<file path="src/rtl/wb_select_unit_if.sv">
// Instruction, load-data and writeback signals of wb_select_unit.
// master = instruction/memory source, slave = wb_select_unit.
interface wb_select_unit_if #(
  parameter int DATA_W = 32,
  parameter int REG_AW = 5
);
  logic              in_valid;
  logic              in_ready;
  logic              mem_en;
  logic              mem_wen;
  logic [DATA_W-1:0] alu_result;
  logic [REG_AW-1:0] rd;
  logic              reg_wen;
  logic [1:0]        ld_size;
  logic              ld_unsigned;
  logic [DATA_W-1:0] mem_rdata;
  logic              mem_rvalid;
  logic              wb_valid;
  logic              wb_wen;
  logic [REG_AW-1:0] wb_rd;
  logic [DATA_W-1:0] wb_data;

  modport master (
    output in_valid, mem_en, mem_wen, alu_result, rd, reg_wen, ld_size,
           ld_unsigned, mem_rdata, mem_rvalid,
    input  in_ready, wb_valid, wb_wen, wb_rd, wb_data
  );

  modport slave (
    input  in_valid, mem_en, mem_wen, alu_result, rd, reg_wen, ld_size,
           ld_unsigned, mem_rdata, mem_rvalid,
    output in_ready, wb_valid, wb_wen, wb_rd, wb_data
  );
endinterface

</file>
<file path="src/rtl/wb_select_unit.sv">
// Writeback select: ALU results pass straight through, loads are lane-extracted and extended.
// Optional load timeout (ld_err) is compiled in with WB_LOAD_TIMEOUT_EN.
module wb_select_unit #(
  parameter int DATA_W  = 32,
  parameter int REG_AW  = 5,
  parameter int TIMEOUT = 15
) (
  input  logic            clk,
  input  logic            rst,
  wb_select_unit_if.slave bus,
  output logic            ld_err
);
  // state    | meaning
  // IDLE     | ready to accept an instruction
  // WAIT_MEM | load accepted, waiting for mem_rvalid
  // DONE     | one-cycle writeback pulse on wb_valid
  typedef enum logic [1:0] {IDLE, WAIT_MEM, DONE} state_t;

  localparam int OFF_W = $clog2(DATA_W / 8);

  if ((DATA_W != 32 && DATA_W != 64) || TIMEOUT < 1) begin : g_param_check
    $error("wb_select_unit: unsupported DATA_W or TIMEOUT");
  end

  state_t            state_q, state_d;
  logic [REG_AW-1:0] rd_q, rd_d;
  logic              reg_wen_q, reg_wen_d;
  logic [1:0]        ld_size_q, ld_size_d;
  logic              ld_unsigned_q, ld_unsigned_d;
  logic [OFF_W-1:0]  lane_q, lane_d;
  logic              wb_valid_q, wb_valid_d;
  logic              wb_wen_q, wb_wen_d;
  logic [REG_AW-1:0] wb_rd_q, wb_rd_d;
  logic [DATA_W-1:0] wb_data_q, wb_data_d;
  logic [OFF_W-1:0]  lane_mask, lane;
  logic [DATA_W-1:0] shifted, load_data;
`ifdef WB_LOAD_TIMEOUT_EN
  localparam int CNT_W = $clog2(TIMEOUT + 1);
  logic [CNT_W-1:0]  cnt_q, cnt_d;
  logic              ld_err_q, ld_err_d;
`endif

  // Lane offset aligned down to the access size, then little-endian extract.
  always_comb begin
    lane_mask = '1;
    for (int i = 0; i < OFF_W; i++) begin
      if (i < int'(ld_size_q)) lane_mask[i] = 1'b0;
    end
    lane    = lane_q & lane_mask;
    shifted = bus.mem_rdata >> {lane, 3'b000};
    case (ld_size_q)
      2'd0: begin
        if (ld_unsigned_q) load_data = DATA_W'(shifted[7:0]);
        else               load_data = DATA_W'($signed(shifted[7:0]));
      end
      2'd1: begin
        if (ld_unsigned_q) load_data = DATA_W'(shifted[15:0]);
        else               load_data = DATA_W'($signed(shifted[15:0]));
      end
      2'd2: begin
        if (ld_unsigned_q) load_data = DATA_W'(shifted[31:0]);
        else               load_data = DATA_W'($signed(shifted[31:0]));
      end
      default: load_data = bus.mem_rdata;
    endcase
  end

  always_comb begin
    state_d       = state_q;
    rd_d          = rd_q;
    reg_wen_d     = reg_wen_q;
    ld_size_d     = ld_size_q;
    ld_unsigned_d = ld_unsigned_q;
    lane_d        = lane_q;
    wb_valid_d    = 1'b0;
    wb_wen_d      = 1'b0;
    wb_rd_d       = wb_rd_q;
    wb_data_d     = wb_data_q;
`ifdef WB_LOAD_TIMEOUT_EN
    cnt_d         = cnt_q;
    ld_err_d      = ld_err_q;
`endif
    case (state_q)
      IDLE: begin
        if (bus.in_valid) begin
          rd_d          = bus.rd;
          reg_wen_d     = bus.reg_wen;
          ld_size_d     = bus.ld_size;
          ld_unsigned_d = bus.ld_unsigned;
          lane_d        = bus.alu_result[OFF_W-1:0];
          if (bus.mem_en && !bus.mem_wen) begin
            state_d = WAIT_MEM;
`ifdef WB_LOAD_TIMEOUT_EN
            cnt_d   = '0;
`endif
          end else begin
            // Non-load with mem_en set is a store: never writes the register file.
            state_d    = DONE;
            wb_valid_d = 1'b1;
            wb_wen_d   = bus.reg_wen && !bus.mem_en;
            wb_rd_d    = bus.rd;
            wb_data_d  = bus.alu_result;
          end
        end
      end
      WAIT_MEM: begin
        if (bus.mem_rvalid) begin
          state_d    = DONE;
          wb_valid_d = 1'b1;
          wb_wen_d   = reg_wen_q;
          wb_rd_d    = rd_q;
          wb_data_d  = load_data;
        end
`ifdef WB_LOAD_TIMEOUT_EN
        else if (cnt_q == CNT_W'(TIMEOUT - 1)) begin
          state_d    = DONE;
          wb_valid_d = 1'b1;
          wb_rd_d    = rd_q;
          wb_data_d  = '0;
          ld_err_d   = 1'b1;
        end else begin
          cnt_d = cnt_q + CNT_W'(1);
        end
`endif
      end
      DONE:    state_d = IDLE;
      default: state_d = IDLE;
    endcase
  end

  always_ff @(posedge clk) begin
    if (rst) begin
      state_q       <= IDLE;
      rd_q          <= '0;
      reg_wen_q     <= 1'b0;
      ld_size_q     <= 2'd0;
      ld_unsigned_q <= 1'b0;
      lane_q        <= '0;
      wb_valid_q    <= 1'b0;
      wb_wen_q      <= 1'b0;
      wb_rd_q       <= '0;
      wb_data_q     <= '0;
`ifdef WB_LOAD_TIMEOUT_EN
      cnt_q         <= '0;
      ld_err_q      <= 1'b0;
`endif
    end else begin
      state_q       <= state_d;
      rd_q          <= rd_d;
      reg_wen_q     <= reg_wen_d;
      ld_size_q     <= ld_size_d;
      ld_unsigned_q <= ld_unsigned_d;
      lane_q        <= lane_d;
      wb_valid_q    <= wb_valid_d;
      wb_wen_q      <= wb_wen_d;
      wb_rd_q       <= wb_rd_d;
      wb_data_q     <= wb_data_d;
`ifdef WB_LOAD_TIMEOUT_EN
      cnt_q         <= cnt_d;
      ld_err_q      <= ld_err_d;
`endif
    end
  end

  assign bus.in_ready = (state_q == IDLE);
  assign bus.wb_valid = wb_valid_q;
  assign bus.wb_wen   = wb_wen_q;
  assign bus.wb_rd    = wb_rd_q;
  assign bus.wb_data  = wb_data_q;
`ifdef WB_LOAD_TIMEOUT_EN
  assign ld_err = ld_err_q;
`else
  assign ld_err = 1'b0;
`endif
endmodule

</file>
<file path="src/flat_wrapper.sv">
// flat-port wrapper written by rule: the top's interface ports become plain ports
module wb_select_unit_flat 
#(
  parameter int DATA_W  = 32,
  parameter int REG_AW  = 5,
  parameter int TIMEOUT = 15
)
  (clk, rst, ld_err, bus_in_valid, bus_mem_en, bus_mem_wen, bus_alu_result, bus_rd, bus_reg_wen, bus_ld_size, bus_ld_unsigned, bus_mem_rdata, bus_mem_rvalid, bus_in_ready, bus_wb_valid, bus_wb_wen, bus_wb_rd, bus_wb_data);
  wb_select_unit_if #(.DATA_W(DATA_W), .REG_AW(REG_AW)) bus_i ();
  input  logic clk;
  input  logic rst;
  output logic ld_err;
  input wire logic [$bits(bus_i.in_valid)-1:0] bus_in_valid;
  input wire logic [$bits(bus_i.mem_en)-1:0] bus_mem_en;
  input wire logic [$bits(bus_i.mem_wen)-1:0] bus_mem_wen;
  input wire logic [$bits(bus_i.alu_result)-1:0] bus_alu_result;
  input wire logic [$bits(bus_i.rd)-1:0] bus_rd;
  input wire logic [$bits(bus_i.reg_wen)-1:0] bus_reg_wen;
  input wire logic [$bits(bus_i.ld_size)-1:0] bus_ld_size;
  input wire logic [$bits(bus_i.ld_unsigned)-1:0] bus_ld_unsigned;
  input wire logic [$bits(bus_i.mem_rdata)-1:0] bus_mem_rdata;
  input wire logic [$bits(bus_i.mem_rvalid)-1:0] bus_mem_rvalid;
  output wire logic [$bits(bus_i.in_ready)-1:0] bus_in_ready;
  output wire logic [$bits(bus_i.wb_valid)-1:0] bus_wb_valid;
  output wire logic [$bits(bus_i.wb_wen)-1:0] bus_wb_wen;
  output wire logic [$bits(bus_i.wb_rd)-1:0] bus_wb_rd;
  output wire logic [$bits(bus_i.wb_data)-1:0] bus_wb_data;
  assign bus_i.in_valid = bus_in_valid;
  assign bus_i.mem_en = bus_mem_en;
  assign bus_i.mem_wen = bus_mem_wen;
  assign bus_i.alu_result = bus_alu_result;
  assign bus_i.rd = bus_rd;
  assign bus_i.reg_wen = bus_reg_wen;
  assign bus_i.ld_size = bus_ld_size;
  assign bus_i.ld_unsigned = bus_ld_unsigned;
  assign bus_i.mem_rdata = bus_mem_rdata;
  assign bus_i.mem_rvalid = bus_mem_rvalid;
  assign bus_in_ready = bus_i.in_ready;
  assign bus_wb_valid = bus_i.wb_valid;
  assign bus_wb_wen = bus_i.wb_wen;
  assign bus_wb_rd = bus_i.wb_rd;
  assign bus_wb_data = bus_i.wb_data;
  wb_select_unit #(.DATA_W(DATA_W), .REG_AW(REG_AW), .TIMEOUT(TIMEOUT)) u_core (.clk(clk), .rst(rst), .bus(bus_i), .ld_err(ld_err));
endmodule
</file>
<file path="config.mk">
export PLATFORM = ihp-sg13g2
export DESIGN_NAME = wb_select_unit_flat
export DESIGN_NICKNAME = d
export VERILOG_FILES = /design/src/rtl/wb_select_unit_if.sv /design/src/rtl/wb_select_unit.sv /design/src/flat_wrapper.sv
export SDC_FILE = /design/constraint.sdc
export NUM_CORES = 1
export LEC_CHECK = 0
export BUFFER_PORTS_ARGS = -buffer_cell sg13g2_buf_2
export CORE_AREA = 20 20 136 110
export CTS_BUF_LIST = sg13g2_buf_4 sg13g2_buf_8
export DETAILED_ROUTE_END_ITERATION = 7
export DIE_AREA = 0 0 156 130
export PLACE_DENSITY = 0.93
export SYNTH_ARGS = -nofsm -noshare
export SYNTH_HDL_FRONTEND = slang
export SYNTH_SLANG_ARGS = --single-unit
</file>
<file path="constraint.sdc">
create_clock -name clk -period 1.9 [get_ports clk]
set_input_delay 0.095 -clock clk [delete_from_list [all_inputs] [get_ports clk]]
set_output_delay 0.095 -clock clk [all_outputs]
set_load 0.01 [all_outputs]
</file>
; ---- Yosys cells after proc, flatten, opt, wreduce, memory -nomap -nowiden
; Index checks and enable logic that the tools add are counted.
[totals]
reg_bits = 52
latchBits = 0
ramBits = 0
rom_bits = 0
inputBits = 79
output_inout_bits = 41
word_cells = 55
mem_count = 0
[op_classes]
n_addsub = 0
multipliers = 0
n_div = 0
n_lt_le_gt_ge = 2
n_eq_ne = 6
n_shift = 1
muxes = 25
bitwise = 1
reduce_logical = 10
[ops]
columns = cell, count
row1 = 32-bit 2-to-1 mux, 5
row2 = 32-bit one-hot mux with 3 select lines, 1
row3 = 32-bit one-hot mux with 2 select lines, 1
row4 = 32-bit by 5-bit >> shifter with 32-bit output, 1
row5 = 5-bit 2-to-1 mux, 3
row6 = 5-bit one-hot mux with 2 select lines, 1
row7 = 1-bit 2-to-1 mux, 8
row8 = 2-bit 2-to-1 mux, 3
row9 = 2-bit inequality test (second input constant), 3
row10 = 2-bit by 1-bit equality test with 1-bit output (second input constant), 2
row11 = 2-bit zero test, 2
row12 = 1-bit by 2-bit less-than comparator with 1-bit output (first input constant), 2
row13 = 1-bit one-hot mux with 2 select lines, 2
row14 = 2-bit one-hot mux with 2 select lines, 1
row15 = 2-bit AND reduction, 2
row16 = 4-bit AND reduction, 1
row17 = 2-bit bitwise AND, 1
row18 = 2-bit equality test (second input constant), 1
row19 = 1-bit logical AND, 2
row20 = 1-bit zero test, 2
row21 = 2-bit nonzero test, 1

; ---- Depth between registers and ports, before layout
; Gate-level depths: netlist (run 1).
[depth]
depth_word = 8
ltp_mapped = 9
ltp_nobuf = 5

; ---- Least setup slack after synthesis (run 1)
; No wires, ideal clock.
[synth_path]
path_type = reg2reg
start = register u_core.state_q[1]
end = register u_core.wb_data_q[16] (netlist: u_core.bus.wb_data[16])
setup_time_ps = 133
arrival_ps = 1117
t_required_ps = 1767
slack_ps = 650
path_stages_with_launch = 9
path_buffers = 3
period_less_slack_ps = 1250
path_cell_list = dfrbpq_1 -> nor2_2 -> nand3_1 -> buf_2 -> and2_1 -> buf_2 -> nor4_2 -> buf_8 -> a221oi_1
[synth_between]
elab_chain_cells = 3
word_cells_on_any_way = 8
cone_classes = eq/ne: 4 / mux: 1 / reduce/logical: 3
[synth_rtl]
columns = item, line_no
row1 = start: declaration, wb_select_unit.sv:25  ; state_t state_q, state_d;
row2 = start signal: assignment, wb_select_unit.sv:148  ; state_q <= state_d;
row3 = 2-bit zero test *, n/a
row4 = net bus_in_ready, flat_wrapper.sv:23  ; output wire logic [$bits(bus_i.in_ready)-1:0] bus_in_ready;
row5 = 2-bit inequality test (no line) / 2-bit nonzero test (equally long branches), n/a
row6 = 4-bit AND reduction (no line), n/a
row7 = end signal: assignment, wb_select_unit.sv:157  ; wb_data_q <= wb_data_d;
row8 = end: declaration, wb_select_unit.sv:34  ; logic [DATA_W-1:0] wb_data_q, wb_data_d;
; The timed path passes the listed nets; every way through them passes the cells marked *.
; A chain may end at the register's enable or synchronous reset.

; ---- Worst setup path after layout (run 1)
[layout_path]
start = register u_core.state_q[0]
end = register u_core.wb_data_q[29] (netlist: u_core.bus.wb_data[29])
[layout_between]
elab_chain_cells = 3
word_cells_on_any_way = 8
cone_classes = eq/ne: 4 / mux: 1 / reduce/logical: 3
[layout_rtl]
columns = item, line_no
row1 = 2-bit by 1-bit equality test with 1-bit output / 2-bit zero test (equally long branches), wb_select_unit.sv:83  ; case (state_q)
row2 = 2-bit inequality test (no line) / 2-bit nonzero test (equally long branches), n/a
row3 = 4-bit AND reduction (no line), n/a
; Parallel ways exist; a longest one is shown, timed or not.

==> run metrics, run 1 <==
total CTS buffers 9; LEAKAGE 0.214 uW; final WL 15100 um; grt ovf 0; Net Switching 501 uW; vias 3384; Slew @ Worst Pin 0.382 ns; Clk Latency, worst-skew pair between 0.2 and 0.25 ns; Antenna Nets Post-Route 0; Reg-to-Reg End u_core.bus.wb_data[29]$_SDFFE_PP0P_; Comb power frac 16.0%; Synth Cell Area 5580 um2; CP Launch Point u_core.state_q[0]$_SDFFE_PP0P_; Hold Crit Depth 3; GPL Wtd Cong 0.556; Non-Filler Instances 571; initial DRC count 307; Arrival @ worst endpoint between 1.5 and 2 ns; Max Cap Viol 0; RSZ-0062 raised after global routing no; Root Buffer buf_4; antenna violations before repair 0; Synth Area per Inst between 10 and 15 um2; Setup crit end kind flip-flop; Power Density 334 nW/um2; die area 20300 um2; Ys Warns 1; dominant synthesized flop cell dfrbpq_1; H-tree lvl count 3; Critical R2R Launch u_core.state_q[0]$_SDFFE_PP0P_; Req. time, crit path 2.01 ns; drt wl/cell 26.5 um; number of global-route vias before repair approximately 3400; internal power approximately 1900 uW; DRC 0; Crit Path Category flip-flop to flip-flop; slew margin rel. 84.8%; total track usage 10.0%; row cnt 23; TritonCTS clock tree built; Vias per Instance ~6; status finished clean; n_diodes 0; initial core utilization between 50% and 60%; n_taps 0; Seq cells post-synth 52; Final setup viols 0; Post-layout nets 648; DR pass1 iterations 4; Max Slew Vio Count 0; Synth Instances 379; Post-Place Cells between 500 and 600; crit path launch type flip-flop; Synth cell types 26; Port Buf Inserts 118; Sw Ratio 20.7%; Die H 130 um; core area 10100 um2; crit share post-route 81.7%; clk buf depth 2; clock slew seen by the registers of the worst setup and hold paths 0.05 ns; VDD IR max between 6 and 7 mV; Design Power 2420 uW; post-CTS setup buffers 0; DPL Wire Length 12700 um; hold crit path type input port to flip-flop; max-fanout violation count 0; clk_skew 0.00620 ns; I/O pins between 100 and 150; Die Wd 156 um; Seq pwr share 66.1%; share of cells above drive strength 1 22.8%; first-pass GRT wire length 23200 um; WHS Endpoint u_core.ld_size_q[1]$_SDFFE_PP0P_; r2r worst-path depth 6; total negative setup slack 0 ns; Tmin final 1.55 ns; Max Fclk 644 MHz; pin count of the biggest net entering global routing 9; clock power share 17.8%; CTS sink cnt 52; worst reg2reg setup slack 0.35 ns; worst hold path startpoint bus_ld_size[1]; final count of hold timing violations 0; Area Overhead vs Synth 29.6%; sequential fraction of the synthesis area 45.6%; top fanout value on the critical path 8
synthesized netlist by cell type (6+ instances only):
master    instances  share of area (%)
o21ai_1          29                4.7
inv_1            19                1.9
a21oi_1          23                3.7
nor3_1           17                2.8
nand2b_1          6               0.98
dfrbpq_1         52                 46
nor2b_1          25                4.1
nor2_1           13                1.7
a221oi_1         43                 11
nor4_1            7                1.4
a22oi_1          10                1.9
buf_1            28                3.6
nand3_1           8                1.3
buf_2             6               0.98
nand2_1          75                9.8
per-layer routing:
metal / share of wire (%) / up-vias / routed length (um) / global-route usage (%)
Metal1: - / 1720 / - / -
Metal3: 45 / 138 / 6840 / 16.1
Metal4: 4.5 / 5 / 680 / 0
Metal2: 50 / 1521 / 7600 / 25.0
Metal5: 0.099 / - / 15 / 0
state kept, by name, indices dropped and copies added, names as in the netlist:
register	count
u_core.bus.wb_data	32
u_core.bus.wb_rd	5
u_core.bus.wb_valid	1
u_core.bus.wb_wen	1
u_core.lane_q	2
u_core.ld_size_q	2
u_core.ld_unsigned_q	1
u_core.rd_q	5
u_core.reg_wen_q	1
u_core.state_q	2
power by group through the flow:
stage | Clock [uW] | Sequential, uW | Combinational [uW]
detailed placement | 0 | 1620 | 379
floorplan | 0 | 1620 | 199
CTS | 441 | 1600 | 380
global placement | 0 | 1620 | 369
global route | 475 | 1600 | 425
finish | 431 | 1600 | 387
what timing repair did:
item	in CTS	in global routing
hold buffers	0	1
resized for setup	0	0
setup endpoints to repair	0	0
endpoints found under the hold margin	0	1
kinds of logic (layout without fill, tap and decap cells):
logic type | count (synthesis) | after routing | share of synthesized area, %
simple gates | 161 | 161 | 24.1
flops | 52 | 52 | 45.6
other cells | 2 | 53 | 0.260
mux | 4 | 4 | 1.30
compound gates | 106 | 106 | 21.8
buf+inv | 54 | 195 | 6.89
through the flow:
step / hold WS [ns] / instance area [um2] / setup WS, ns / util, %
floorplan: 0.201 / 5950 / 0.650 / -
global placement: 0.269 / 7060 / 0.497 / 70.2
detailed placement: 0.271 / 7060 / 0.399 / 70.2
CTS: 0.00748 / 7210 / 0.369 / 71.7
global route: 0.00503 / 7230 / 0.212 / 71.9
finish: 0.0203 / 7230 / 0.348 / 71.9
worst max-delay path: stages (launching register included):
cell	delay [ns]
dfrbpq_1	0.23
nor2b_1	0.24
nand2_1	0.15
and2_1	0.20
nor4_2	0.26
buf_1	0.22
a221oi_1	0.12
layout by cell type, fill, tap and decap left out:
cell | synthesis | layout
nor2b_1 | 25 | 25
mux2_1 | 4 | 4
nand2b_1 | 6 | 6
buf_2 | 6 | 119
or3_1 | 1 | 1
a22oi_1 | 10 | 10
buf_4 | 0 | 9
nor4_1 | 7 | 7
a221oi_1 | 43 | 43
o21ai_1 | 29 | 29
a21oi_1 | 23 | 23
buf_1 | 28 | 43
nand3_1 | 8 | 8
nor4_2 | 1 | 1
nand2_1 | 75 | 75
tielo | 1 | 1
nor2_1 | 13 | 13
tiehi | 1 | 52
dlygate4sd3_1 | 0 | 1
inv_1 | 19 | 23
dfrbpq_1 | 52 | 52
nor3_1 | 17 | 17
a21o_1 | 1 | 1
nor2_2 | 1 | 1
nand4_1 | 1 | 1
and2_1 | 3 | 3
nand3b_1 | 3 | 3
worst max path at each step:
| stage | to | slack, ns | cells after the start |
|---|---|---|---|
| 2_1_floorplan | u_core.bus.wb_data[16]$_SDFFE_PP0P_ | 0.65 | 8 |
| 3_3_place_gp | u_core.bus.wb_data[24]$_SDFFE_PP0P_ | 0.50 | 7 |
| 3_5_place_dp | u_core.bus.wb_data[26]$_SDFFE_PP0P_ | 0.40 | 6 |
| 4_1_cts | u_core.bus.wb_data[29]$_SDFFE_PP0P_ | 0.37 | 6 |
| 5_1_grt | u_core.bus.wb_data[22]$_SDFFE_PP0P_ | 0.21 | 7 |
| 6_report | u_core.bus.wb_data[29]$_SDFFE_PP0P_ | 0.35 | 6 |
final cells by class:
class                           instances  area, um2
Fill cell                             487       2830
Multi-Input combinational cell        271       2630
Sequential cell                        52       2550
Clock buffer                            9        131
Timing Repair Buffer                  163       1410
Clock inverter                          4       21.8
Inverter                               19        103
Tie cell                               53        385
Note: power is estimated with default switching activity, not from simulation.
==> inputs of run 2 (changes only) <==
CORE_AREA = 20 20 146 118   (was 20 20 136 110)
DIE_AREA = 0 0 166 138   (was 0 0 156 130)
PLACE_DENSITY = 0.84   (was 0.93)
clock period = 1.4 ns   (was 1.9 ns; I/O delays follow)
==> run 2 against run 1 <==
Against the previous run:
- cell area is 3.2% higher
- sequential share of layout area is 1.1 points lower
- flip-flop and latch count stayed put
- via count is 5.1% higher
- core utilization is 9.1 points lower
- fmax is 18% higher
==> run metrics, run 2 (synthesis results as in run 1) <==
status finished clean; clk buf depth 2; Metal4 GRT Util 0.118%; Port Buf Inserts 118; initial core utilization 47.0%; die area 22900 um2; LEAKAGE 0.310 uW; first-pass GRT wire length ~24000 um; Max Fclk 758 MHz; clk_skew between 0.009 and 0.01 ns; max FFs per register 32; row cnt 25; most frequent cells in the layout buf_2, nand2_1, tiehi; CP peak stage delay 0.23 ns; clock power share 17.6%; Antenna Nets Post-Route 0; DR pass1 iterations 4; DPL Wire Length 13200 um; H-tree lvl count 3; Area Overhead vs Synth 33.6%; drt wl/cell 26.8 um; antenna violations before repair 0; grt ovf 0; final WL 15800 um; final count of hold timing violations 0; n_diodes 0; DRC 0; slowest CP cell dfrbpq_1; total CTS buffers 9; Comb power frac between 10% and 20%; number of global-route vias before repair 3523; clock slew seen by the registers of the worst setup and hold paths approximately 0.06 ns; CP top delay family buffers and inverters; slew margin rel. 85.8%; Metal2 Track Usage GR 22.6%; Arrival @ worst endpoint 1.41 ns; Die H 138 um; commonest non-fill, non-tap cell in the layout buf_2; Metal3 usage between 10% and 20%; crit path launch type flip-flop; Slew @ Worst Pin 0.356 ns; TritonCTS clock tree built; Post-layout nets 668; Crit path top cell by count buf_2; setup ws final 0.0802 ns; VDD IR max 8.29 mV; dpl ws 0.0290 ns; internal power between 2000 and 3000 uW; worst path bufs/invs 3; Sw Ratio between 20% and 30%; Final setup viols 0; top fanout value on the critical path 8; GPL Wtd Cong 0.583; Die Wd 166 um; vias 3557; initial DRC count 306; CTS sink cnt 52; crit share post-route 94.3%; total track usage about 9.1%; Max Cap Viol 0; Non-Filler Instances 591; I/O pins 120; Seq pwr share 65.5%; Setup crit end kind flip-flop; Root Buffer buf_4; Post-Place Cells 570; Max Slew Vio Count 0; max-fanout violation count 0; Tmin final 1.32 ns; Crit Path Category flip-flop to flip-flop; Clk Latency, worst-skew pair about 0.24 ns; n_taps 0; Vias per Instance 6.02; core area 11900 um2; Req. time, crit path 1.49 ns; pin count of the biggest net entering global routing 9; hold crit path type input port to flip-flop; Net Switching 687 uW; CP Cell Sequence nor2_2 > nand3_1 > buf_2 > nand2_1 > buf_2 > buf_4 > o21ai_1 > a221oi_1; share of cells above drive strength 1 24.9%; most used routing layer Metal2; Power Density 444 nW/um2
==> run 2: layout make-up <==
type,instances,area [um2]
inverters,19,103
clock inverters,4,21.8
tie cells,53,385
repair buffers,183,1630
flip-flops and latches,52,2550
multi-input cells,271,2640
fillers,652,4430
clock buffers,9,131
==> run 2: through the flow <==
step	util [%]	hold slack [ns]	power [uW]	setup TNS [ns]	instance area, um2
floorplan	-	0.176	2470	0	5950
global placement	60.5	0.246	2720	0	7190
detailed placement	60.5	0.253	2730	0	7190
CTS	62.0	0.00304	3310	0	7370
global route	62.8	0.00113	3420	-0.00207	7460
finish	62.8	0.0143	3310	0	7460
==> run 2: power groups by stage <==
stage | clock network, uW | registers, uW | logic (uW)
global placement | 0 | 2190 | 524
global route | 637 | 2180 | 612
finish | 582 | 2170 | 561
floorplan | 0 | 2200 | 271
CTS | 597 | 2170 | 544
detailed placement | 0 | 2200 | 537
==> run 2: metal layers <==
layer	routed length [um]	vias up
Metal5	19	-
Metal4	846	2
Metal3	7080	142
Metal2	7900	1654
Metal1	-	1759
==> run 2: path summary, 6_finish.rpt <==
| kind | slack, ns | start | to | cells after the start |
|---|---|---|---|---|
| setup / recovery | 0.08 | u_core.state_q[0]$_SDFFE_PP0P_ | u_core.bus.wb_data[26]$_SDFFE_PP0P_ | 8 |
| hold / removal | 0.01 | bus_rd[4] | u_core.rd_q[4]$_SDFFE_PP0P_ | 3 |
| setup reg to reg | 0.08 | u_core.state_q[0]$_SDFFE_PP0P_ | u_core.bus.wb_data[26]$_SDFFE_PP0P_ | 8 |
| hold reg to reg | 0.31 | u_core.rd_q[2]$_SDFFE_PP0P_ | u_core.rd_q[2]$_SDFFE_PP0P_ | 2 |
==> run 2: tightest hold or removal path, delay by kind of cell <==
family / cells / cell delay (ns)
compound gates: 1 / 0.05
simple gates: 1 / 0.03
buf+inv: 1 / 0.06
==> run 2: timing repair <==
action,4_1_cts,5_1_grt
hold buffers,2,2
endpoints found under the hold margin,2,2
gates resized for setup,0,10
endpoints found under the setup margin,0,25
setup buffers,0,4
